### config.mk
export PLATFORM = asap7
export DESIGN_NAME = pipe_ctrl
export DESIGN_NICKNAME = d
export VERILOG_FILES = /design/src/rtl/pipe_ctrl_pkg.sv /design/src/rtl/pipe_ctrl_stall_watchdog.sv /design/src/rtl/pipe_ctrl.sv
export SDC_FILE = /design/constraint.sdc
export NUM_CORES = 1
export LEC_CHECK = 0
export BUFFER_PORTS_ARGS = -buffer_cell BUFx2_ASAP7_75t_R
export CORE_MARGIN = 1
export CORE_UTILIZATION = 50
export CORNER = BC
export DETAILED_ROUTE_END_ITERATION = 6
export MAX_ROUTING_LAYER = M5
export PLACE_DENSITY = 0.87
export SYNTH_ARGS = -nofsm -noshare
export SYNTH_HDL_FRONTEND = slang
export SYNTH_HIERARCHICAL = 1
export SYNTH_MINIMUM_KEEP_SIZE = 0
export SYNTH_SLANG_ARGS = --single-unit
export TNS_END_PERCENT = 100
### constraint.sdc
# times in ps, capacitances in fF
create_clock -name clk -period 245 [get_ports clk]
set_input_delay 36.75 -clock clk [delete_from_list [all_inputs] [get_ports clk]]
set_output_delay 36.75 -clock clk [all_outputs]
set_load 5 [all_outputs]
### src/rtl/pipe_ctrl_pkg.sv
// Shared constants for the pipeline stall/flush controller.
// Contents:
//   STALL_BUS    number of inter-stage pipeline registers (IF/ID, ID/EX, EX/MEM, MEM/WB)
//   stall_enc_t  packed {pc_stall, stall[3:0], bubble[3:0]} control word
//   STALL_*      control words for each arbitration outcome
//   ST_*         exception FSM state codes
//   SRC_*        index of each stall source in the per-source counter array
package pipe_ctrl_pkg;

    localparam int STALL_BUS = 4;
    localparam int ENC_W     = 1 + 2 * STALL_BUS;

    typedef logic [ENC_W-1:0] stall_enc_t;

    // {pc_stall, stall[3:0], bubble[3:0]}
    localparam stall_enc_t STALL_NONE  = 9'b0_0000_0000;
    localparam stall_enc_t STALL_IF    = 9'b1_0001_0000;
    localparam stall_enc_t STALL_ID    = 9'b1_0001_0010;
    localparam stall_enc_t STALL_EX    = 9'b1_0011_0100;
    localparam stall_enc_t STALL_MEM   = 9'b1_0111_1000;
    // While draining, PC and IF/ID hold so the discarded beat cannot land anywhere.
    localparam stall_enc_t STALL_DRAIN = 9'b1_0001_0000;

    localparam logic [0:0] ST_IDLE  = 1'b0;
    localparam logic [0:0] ST_DRAIN = 1'b1;

    localparam int SRC_IF  = 0;
    localparam int SRC_ID  = 1;
    localparam int SRC_EX  = 2;
    localparam int SRC_MEM = 3;

endpackage

### src/rtl/pipe_ctrl_stall_watchdog.sv
// Stall watchdog: counts consecutive cycles with any stall request raised and
// sets a sticky error once the count reaches STALL_TIMEOUT.
// Ports:
//   clk, rst      clock, synchronous active-high reset
//   req_i         any stall request high this cycle
//   hold_i        freeze the count (fetch drain in progress)
//   hang_err_o    sticky timeout flag, cleared only by rst
module pipe_ctrl_stall_watchdog #(
    parameter int STALL_TIMEOUT = 1024
) (
    input  logic clk,
    input  logic rst,
    input  logic req_i,
    input  logic hold_i,
    output logic hang_err_o
);

    localparam int CW = $clog2(STALL_TIMEOUT + 1);
    localparam logic [CW-1:0] LIMIT = CW'(STALL_TIMEOUT);

    logic [CW-1:0] cnt_q, cnt_d;
    logic          hang_q, hang_d;

    always_comb begin
        cnt_d = cnt_q;
        if (!req_i) begin
            cnt_d = '0;
        end else if (!hold_i && (cnt_q != LIMIT)) begin
            cnt_d = cnt_q + CW'(1);
        end
        hang_d = hang_q | (cnt_d == LIMIT);
    end

    always_ff @(posedge clk) begin
        if (rst) begin
            cnt_q  <= '0;
            hang_q <= 1'b0;
        end else begin
            cnt_q  <= cnt_d;
            hang_q <= hang_d;
        end
    end

    assign hang_err_o = hang_q;

endmodule

### src/rtl/pipe_ctrl.sv
// Central stall/flush controller for the 5-stage pipeline.
// Arbitrates stall requests (exception > mem > ex > id > if), drives the
// per-register hold/bubble masks and PC redirect, drains an in-flight fetch
// after a flush, counts stall cycles per source and runs a hang watchdog.
// Ports:
//   clk, rst                       clock, synchronous active-high reset
//   stallreq_if/id/ex/mem          per-stage stall requests
//   exception, excep_new_pc        committed exception/ERET and its target
//   if_axi_busy, if_resp_valid     fetch AXI read outstanding / beat returned
//   pc_stall, stall, bubble        PC hold, register hold mask, NOP-insert mask
//   flush, pc_redirect, redirect_pc pipeline clear and PC load
//   if_discard                     drop the returning fetch beat
//   hang_err                       sticky watchdog error
//   cnt_if/id/ex/mem               saturating stall-cycle counters
module pipe_ctrl
    import pipe_ctrl_pkg::*;
#(
    parameter int STALL_TIMEOUT = 1024,
    parameter int CNT_W         = 32
) (
    input  logic                 clk,
    input  logic                 rst,
    input  logic                 stallreq_if,
    input  logic                 stallreq_id,
    input  logic                 stallreq_ex,
    input  logic                 stallreq_mem,
    input  logic                 exception,
    input  logic [31:0]          excep_new_pc,
    input  logic                 if_axi_busy,
    input  logic                 if_resp_valid,
    output logic                 pc_stall,
    output logic [STALL_BUS-1:0] stall,
    output logic [STALL_BUS-1:0] bubble,
    output logic                 flush,
    output logic                 pc_redirect,
    output logic [31:0]          redirect_pc,
    output logic                 if_discard,
    output logic                 hang_err,
    output logic [CNT_W-1:0]     cnt_if,
    output logic [CNT_W-1:0]     cnt_id,
    output logic [CNT_W-1:0]     cnt_ex,
    output logic [CNT_W-1:0]     cnt_mem
);

    function automatic logic [CNT_W-1:0] sat_inc(input logic [CNT_W-1:0] v);
        return (&v) ? v : v + CNT_W'(1);
    endfunction

    logic [0:0]     state_q, state_d;
    stall_enc_t     enc;
    logic [3:0]     charge;
    logic [CNT_W-1:0] cnt_q [4];

    always_comb begin
        state_d     = state_q;
        enc         = STALL_NONE;
        flush       = 1'b0;
        pc_redirect = 1'b0;
        redirect_pc = '0;
        if_discard  = 1'b0;
        charge      = '0;
        if (state_q == ST_IDLE) begin
            if (exception) begin
                // Flush wins outright; same-cycle stall requests are moot.
                flush       = 1'b1;
                pc_redirect = 1'b1;
                redirect_pc = excep_new_pc;
                if_discard  = if_resp_valid;
                if (if_axi_busy && !if_resp_valid) begin
                    state_d = ST_DRAIN;
                end
            end else if (stallreq_mem) begin
                enc             = STALL_MEM;
                charge[SRC_MEM] = 1'b1;
            end else if (stallreq_ex) begin
                enc            = STALL_EX;
                charge[SRC_EX] = 1'b1;
            end else if (stallreq_id) begin
                enc            = STALL_ID;
                charge[SRC_ID] = 1'b1;
            end else if (stallreq_if) begin
                enc            = STALL_IF;
                charge[SRC_IF] = 1'b1;
            end
        end else begin
            enc        = STALL_DRAIN;
            if_discard = 1'b1;
            if (exception) begin
                flush       = 1'b1;
                pc_redirect = 1'b1;
                redirect_pc = excep_new_pc;
            end
            // The stale beat is the only thing outstanding; once it lands we are clean.
            if (if_resp_valid) begin
                state_d = ST_IDLE;
            end
        end
    end

    assign {pc_stall, stall, bubble} = enc;

    always_ff @(posedge clk) begin
        if (rst) begin
            state_q <= ST_IDLE;
            for (int i = 0; i < 4; i++) cnt_q[i] <= '0;
        end else begin
            state_q <= state_d;
            for (int i = 0; i < 4; i++) begin
                if (charge[i]) cnt_q[i] <= sat_inc(cnt_q[i]);
            end
        end
    end

    assign cnt_if  = cnt_q[SRC_IF];
    assign cnt_id  = cnt_q[SRC_ID];
    assign cnt_ex  = cnt_q[SRC_EX];
    assign cnt_mem = cnt_q[SRC_MEM];

    pipe_ctrl_stall_watchdog #(
        .STALL_TIMEOUT(STALL_TIMEOUT)
    ) u_watchdog (
        .clk        (clk),
        .rst        (rst),
        .req_i      (stallreq_if | stallreq_id | stallreq_ex | stallreq_mem),
        .hold_i     (state_q == ST_DRAIN),
        .hang_err_o (hang_err)
    );

endmodule

# Word level (Yosys, flattened, before mapping)

Memories as Yosys holds them, arrays and structs flattened.
Index checks and enable logic that the tools add are counted.

Output and inout bits: 173
Input bits: 41
Word-level logic and storage cells: 74
Register bits after elaboration: 13
Bits in writable memories: 128
Memories: 1

Memories:

| memory | words | bits a word | read ports | clocked after Yosys merged registers in | wr ports | RTL line        | RTL |
|---|---|---|---|---|---|---|---|
| cnt_q  | 4     | 32          | 4          | 0                                       | 4        | pipe_ctrl.sv:52 | `logic [CNT_W-1:0] cnt_q [4];` |

Mux-type cells: 47
Bitwise logic cells: 8
Reductions and logical operators: 8
Add/subtract/negate cells: 5
Eq/ne operators: 2

Operators with widths:

| kind                                          | number |
|---|---|
| two-way mux 32 bit                            | 9 |
| adder 32 x 1 -> 32 bit, second input constant | 4 |
| AND reduction 32 bit                          | 4 |
| two-way mux 9 bit                             | 6 |
| two-way mux 1 bit                             | 26 |
| two-way mux 11 bit                            | 2 |
| adder 11 x 1 -> 11 bit, second input constant | 1 |
| == test 11 bit, second input constant         | 1 |
| inequality test 11 bit, second input constant | 1 |
| two-way mux 4 bit                             | 2 |
| bitwise OR 1 bit                              | 8 |
| two-way mux 3 bit                             | 1 |
| logical AND 1 bit                             | 2 |
| zero test 1 bit                               | 2 |
| two-way mux 2 bit                             | 1 |

# Depth between registers and ports, before layout

Gate-level depths: netlist of the first run.

Depth after elaboration: 10
Depth in mapped cells: 9
Depth with buffers taken out: 6

# Hierarchy

Netlist of the first run, hierarchy kept.

By module, submodules not included:

| module                   | cells each | seq. area each (µm²) | area an instance (µm²) | times used |
|---|---|---|---|---|
| pipe_ctrl                | 919        | 37.616               | 107.834                | 1 |
| pipe_ctrl_stall_watchdog | 63         | 3.499                | 8.690                  | 1 |

# Worst setup path before layout of the first run

OpenSTA, ideal clock, no wires.

Path type: register to register
Start: mem cnt_q[3][0]
End: mem cnt_q[3][18]
Buffers on the path: 3
Required time: 229.7 ps
Period minus slack after synthesis: 253.0 ps
Stages on the path, launching flop included: 10
Setup time: 15.3 ps
Setup slack: -8.0 ps
Arrival: 237.7 ps
Cells stage by stage: DFFHQNx1 -> OR5x1 -> OR4x2 -> OR2x2 -> BUFx6f -> OAI21x1 -> BUFx6f -> BUFx6f -> AOI21x1 -> NOR2x1

RTL lines:

| element         | RTL line |
|---|---|
| start, declared | pipe_ctrl.sv:52 |

==> results of run 1 <==
power groups by stage:
stage	Combinational, mW	Sequential (mW)	Clock [mW]
3_5_place_dp	0.208	0.909	0
4_1_cts	0.212	0.882	1.00
5_1_grt	0.222	0.881	1.03
2_1_floorplan	0.168	0.909	0
6_report	0.214	0.881	0.994
3_3_place_gp	0.206	0.909	0
cells in the final DEF (no fill, tap or decap), types with 3 or more instances in the layout:
master / count
BUFx2: 215
INVx1: 140
DFFHQNx1: 140
BUFx3: 109
OR3x1: 84
AO21x1: 73
OA21x2: 58
OR4x1: 56
NOR2x1: 54
AND2x2: 52
AOI21x1: 41
OAI21x1: 40
OR2x2: 35
NAND2x1: 27
AND3x1: 25
OR5x1: 22
AO32x1: 17
AOI22x1: 16
BUFx10: 16
BUFx6f: 14
AND4x1: 6
INVx3: 4
OR3x2: 4
NOR3x1: 4
BUFx4f: 4
BUFx24: 3
flip-flops by register name, summed over array words and instances, names as in the netlist:
name,cells
cnt_q,128
state_q,1
u_watchdog/hang_err_o,1
u_watchdog/cnt_q,11
metal layers:
metal / vias up / GRT usage (%) / routed length (µm)
M1: 3986 / - / -
M2: 5140 / 23.7 / 996
M3: 641 / 22.1 / 1330
M4: 115 / 3.56 / 276
M5: 0 / 2.74 / 84
M6: 0 / - / 0
M7: - / - / 0
per-stage QoR:
stage | instances | cell area [µm²] | utilization, % | setup TNS (ps)
after global routing | 1404 | 148 | 64.1 | -1.40
after CTS | 1396 | 147 | 63.8 | -0.171
after detailed placement | 1357 | 140 | 60.9 | -21.2
final | 1404 | 148 | 64.1 | 0
after floorplan | 983 | 117 | - | -214
after global placement | 1357 | 140 | 60.9 | 0
final timing paths:
kind | cells past startpoint | to | slack (ps)
max | 7 | cnt_q[0][19] | 4
min | 4 | state_q | 10
max reg2reg | 7 | cnt_q[0][19] | 4
min reg2reg | 1 | cnt_q[2][26] | 39
worst max-delay path: cells and delay by family, from the launching register on:
family	cells	cell delay, ps
flip-flops	1	39
AO/OA/AOI/OAI	1	17
buffers and inverters	1	19
AND/OR/NAND/NOR	5	159
cell families (layout without fill, tap and decap cells):
| logic type | after synthesis | after routing |
|---|---|---|
| compound gates | 256 | 256 |
| xor+xnor | 3 | 3 |
| buf+inv | 201 | 510 |
| flops | 141 | 141 |
| other cells | 1 | 2 |
| simple gates | 380 | 380 |
cell type report:
type / instances / area (µm²) / area share [%]
Inverter: 142 / 6.25 / 4.24
Multi-Input combinational cell: 639 / 63.8 / 43.2
Clock inverter: 5 / 0.423 / 0.286
Timing Repair Buffer: 337 / 27.2 / 18.4
Tap cell: 112 / 3.27 / 2.21
Sequential cell: 141 / 41.1 / 27.9
Clock buffer: 26 / 5.45 / 3.69
Tie cell: 2 / 0.0875 / 0.0593
timing repair:
item                       CTS  global route
pin swaps                    0             4
hold buffers                 4             0
gates resized for setup      2             5
setup endpoints to repair   16            35
hold endpoints to repair     3             0
setup buffers                4             8
==> results.txt, run 1 <==
CTS Buffer Depth: 2
top_reg_cell synth: DFFHQNx1
Post-synth top cells: 142 x INVx1, 141 x DFFHQNx1, 85 x OR3x1
crit path max fanout: 6
Setup Skew: 4.44 ps
asr flop ratio synth: 0%
DIE AREA: 298 µm²
Hold WS: 10.2 ps
worst min-delay path class: primary input to flip-flop
Final Max Slew Viols: 0
Final min period: 241 ps
Crit path required time: 302 ps
row count: 56
post-synth cell types: 42
Clk Latency, worst-skew pair: 62 ps
Worst VDD drop: 4.86 mV
sequential share of power: 42.2%
FF+latch count, synth: 141
Sw Pwr: 0.489 mW
CP max stage delay: 46 ps
Core Region: 230 µm²
WP data arrival: 297 ps
cells along the critical path: OR5x2 > BUFx3 > OR3x1 > OR4x1 > OR5x1 > AO21x1 > AND2x2
Power Dens Cells: 14200 nW/µm²
area leader, netlist: DFFHQNx1
first-pass GRT wire length: 4270 µm
HP Start: if_axi_busy
Layout area overhead: 26.7%
IO buf count: 211
maxcap violations: 0
final setup vio count: 0
CP max-delay cell: OR5x2
worst setup margin: 4.35 ps
Leak: 105 nW
vias in the first global route: 9367
GRT Total Usage: 13.9%
simple logic cell fraction of the synthesized area: 30.4%
Setup crit start kind: flip-flop
Initial Util: 50.6%
pre-CTS WS: -2.96 ps
clk sinks: 141
Starting DRT DRC Count: 218
router iterations before antenna repair: 4
Max Fclk: 4160 MHz
vias per inst: 7.04
Overflow after GRT: 0
post-route DRC violation count: 0
Yosys top cell area share: 35.3%
XOR/XNOR Fraction of Synth Area: 0.413%
vias: 9882
CTS Root Buffer Type: BUFx4
combinational family with the most area after synthesis: simple AND/OR/NAND/NOR gates
adder-cell share of the synthesized area: 0%
Total Power: 2.09 mW
IO Pins: 214
routability cong.: 0.635
Comb power frac: 10.2%
switch share: 23.4%
share of cells above drive strength 1: 41.7%
count of final hold-check violations: 0
Mapped Cells: 982
routed len/inst: 1.91 µm
largest net degree at the start of global routing: 37
post-synthesis compound-gate area fraction: 23.8%
actual slew at the worst max-slew pin: 79.2 ps
outcome: finished, final reports clean
Chip Height: 17.3 µm
NumNets Final: 1321
Ys Warns: 33
Post-Route WL: 2690 µm
CP endpoint kind: flip-flop
antenna viol nets, final: 0
reg2reg start: cnt_q[0][2]
worst setup path startpoint: cnt_q[0][2]
Diodes inserted: 0
synthesized area: 117 µm²
Clk pwr share: 47.6%
Internal: 1.60 mW
top cells by area, synth: DFFHQNx1 35%, OR3x1 6.4%, AO21x1 5.5%, INVx1 5.3%, OA21x2 5.1%
top-count cell post-synth: INVx1
Fillers: 1194
H-Tree Depth: 4
Setup Crit Path Kind: flip-flop to flip-flop
RSZ-0062 raised after global routing: yes
register area share after synthesis: 35.3%
Worst-path clk slew: 13 ps
TritonCTS clock tree: built
Max-slew headroom: 75.3%
syn avg cell area: 0.119 µm²
crit share post-route: 98.2%
TritonCTS buffer count: 17
Post-DP HPWL: 2080 µm
Die W: 17.3 µm
Power figures use the tool's default switching activity.
==> run 2, diff against run 1 <==
- GPL_TIMING_DRIVEN: unset -> 0
==> run 2 against run 1 <==
The run now ends with setup timing unresolved. Combinational power rose by 8%. Clock skew rose by 1.1 ps. Worst setup slack got worse by 4.9 ps. Register-to-register slack got worse by 5 ps. Critical endpoint is now cnt_q[1][11]. Largest cell class unchanged.
==> results.txt, run 2 (synthesized netlist as in run 1, its figures left out) <==
Starting DRT DRC Count: 216
clk sinks: 141
WL M4: 313 µm
crit share post-route: 100%
leading cell type in the layout, fill and taps excluded: BUFx2
Post-DP HPWL: 2060 µm
dpl cells: 1304
worst setup margin: -0.524 ps
largest register by flop count: cnt_q
crit path max fanout: 5
TritonCTS clock tree: built
WP data arrival: 300 ps
vias per inst: 7.29
CTS Root Buffer Type: BUFx4
Final Max Slew Viols: 0
router iterations before antenna repair: 4
IO Pins: 214
Worst-path clk slew: 15 ps
count of final hold-check violations: 0
Area after DPL: 135 µm²
Leak: 103 nW
Setup Crit Path Kind: flip-flop to flip-flop
failing checks: setup timing
design area: 149 µm²
maxcap violations: 0
Max Fclk: 4070 MHz
RSZ-0062 raised after global routing: yes
Layout area overhead: 27.6%
Final min period: 246 ps
Total Power: 2.23 mW
Worst VDD drop: 5.47 mV
max reg flops: 128
CP endpoint kind: flip-flop
Core Region: 230 µm²
Post-Route WL: 2890 µm
DIE AREA: 298 µm²
pre-CTS WS: -49.5 ps
first-pass GRT wire length: 4490 µm
row count: 56
share of cells above drive strength 1: 42.2%
M2 WL: 1080 µm
NumNets Final: 1318
Setup Skew: 5.58 ps
Overflow after GRT: 0
antenna viol nets, final: 0
largest net degree at the start of global routing: 17
Max-slew headroom: 83.7%
final setup vio count: 1
vias: 10200
Chip Height: 17.3 µm
commonest non-fill, non-tap cells in the layout: 250 x BUFx2, 140 x INVx1, 133 x DFFHQNx1, 84 x OR3x1, 73 x AO21x1
GRT Total Usage: 14.7%
routability cong.: 0.654
WL M3: 1400 µm
IO buf count: 209
Initial Util: 50.6%
fin cells: 1402
CTS Buffer Depth: 2
Crit path required time: 300 ps
outcome: complete, but fails checks
Diodes inserted: 0
worst min-delay path class: primary input to flip-flop
post-route DRC violation count: 0
Setup crit start kind: flip-flop
Clk Latency, worst-skew pair: 65 ps
actual slew at the worst max-slew pin: 52.3 ps
TritonCTS buffer count: 17
Power Dens Cells: 15000 nW/µm²
vias in the first global route: 9411
H-Tree Depth: 4
Die W: 17.3 µm
Top Registers: cnt_q (128), u_watchdog/cnt_q (11)
routed len/inst: 2.06 µm
[run 2: worst max-delay path, stage by stage (launching register included)]
cell	delay [ps]
DFFHQNx1	40
OR3x1	30
OR5x1	41
OR4x1	37
OAI21x1	26
BUFx6f	20
AO22x2	19
AND3x2	20
[run 2: stage by stage]
stage	utilization (%)	hold WS [ps]	setup TNS, ps
after global placement	58.8	37.3	-1978
final	64.6	6.70	-0.524
after global routing	64.6	4.50	-52.9
after CTS	63.3	4.99	-3.19
after detailed placement	58.8	37.6	-2210
after floorplan	-	33.1	-214
[run 2: what timing repair did]
action,in CTS,in global routing
gates resized for setup,9,14
cloned,4,4
pin swaps,12,21
endpoints found under the hold margin,3,0
setup endpoints to repair,124,93
hold buffers,4,0
setup buffers,28,28
[run 2: path summary, 6_finish.rpt]
check / slack, ps / to / cells after the start / from
max: -0.5 / cnt_q[1][11] / 7 / cnt_q[1][21]
min: 7 / u_watchdog/cnt_q[0] / 4 / rst
max reg2reg: -0.5 / cnt_q[1][11] / 7 / cnt_q[1][21]
min reg2reg: 39 / cnt_q[2][26] / 1 / cnt_q[2][26]
[run 2: final cells by class]
type	instances	area, µm²
plain buffers	57	5.70
clock buffers	24	5.79
clock inverters	8	1.27
fillers	1165	81.6
inverters	142	6.25
multi-input cells	640	64.0
flip-flops and latches	141	41.2
well taps	112	3.27
tie cells	2	0.0875
repair buffers	276	21.1
[run 2: power breakdown]
part | leakage (nW) | internal [mW] | switching (mW) | total, mW
clock | 6.36 | 0.703 | 0.414 | 1.12
combinational | 73.5 | 0.102 | 0.129 | 0.231
sequential | 23.6 | 0.875 | 0.00520 | 0.880
total | 103 | 1.68 | 0.548 | 2.23
[run 2: per-layer routing]
layer / share of wire, % / up-vias / track usage, %
M6: 0 / 0 / -
M1: - / 3983 / -
M3: 48 / 746 / 22.6
M4: 11 / 115 / 4.06
M2: 37 / 5377 / 25.6
M7: 0 / - / -
M5: 3.3 / 0 / 2.92
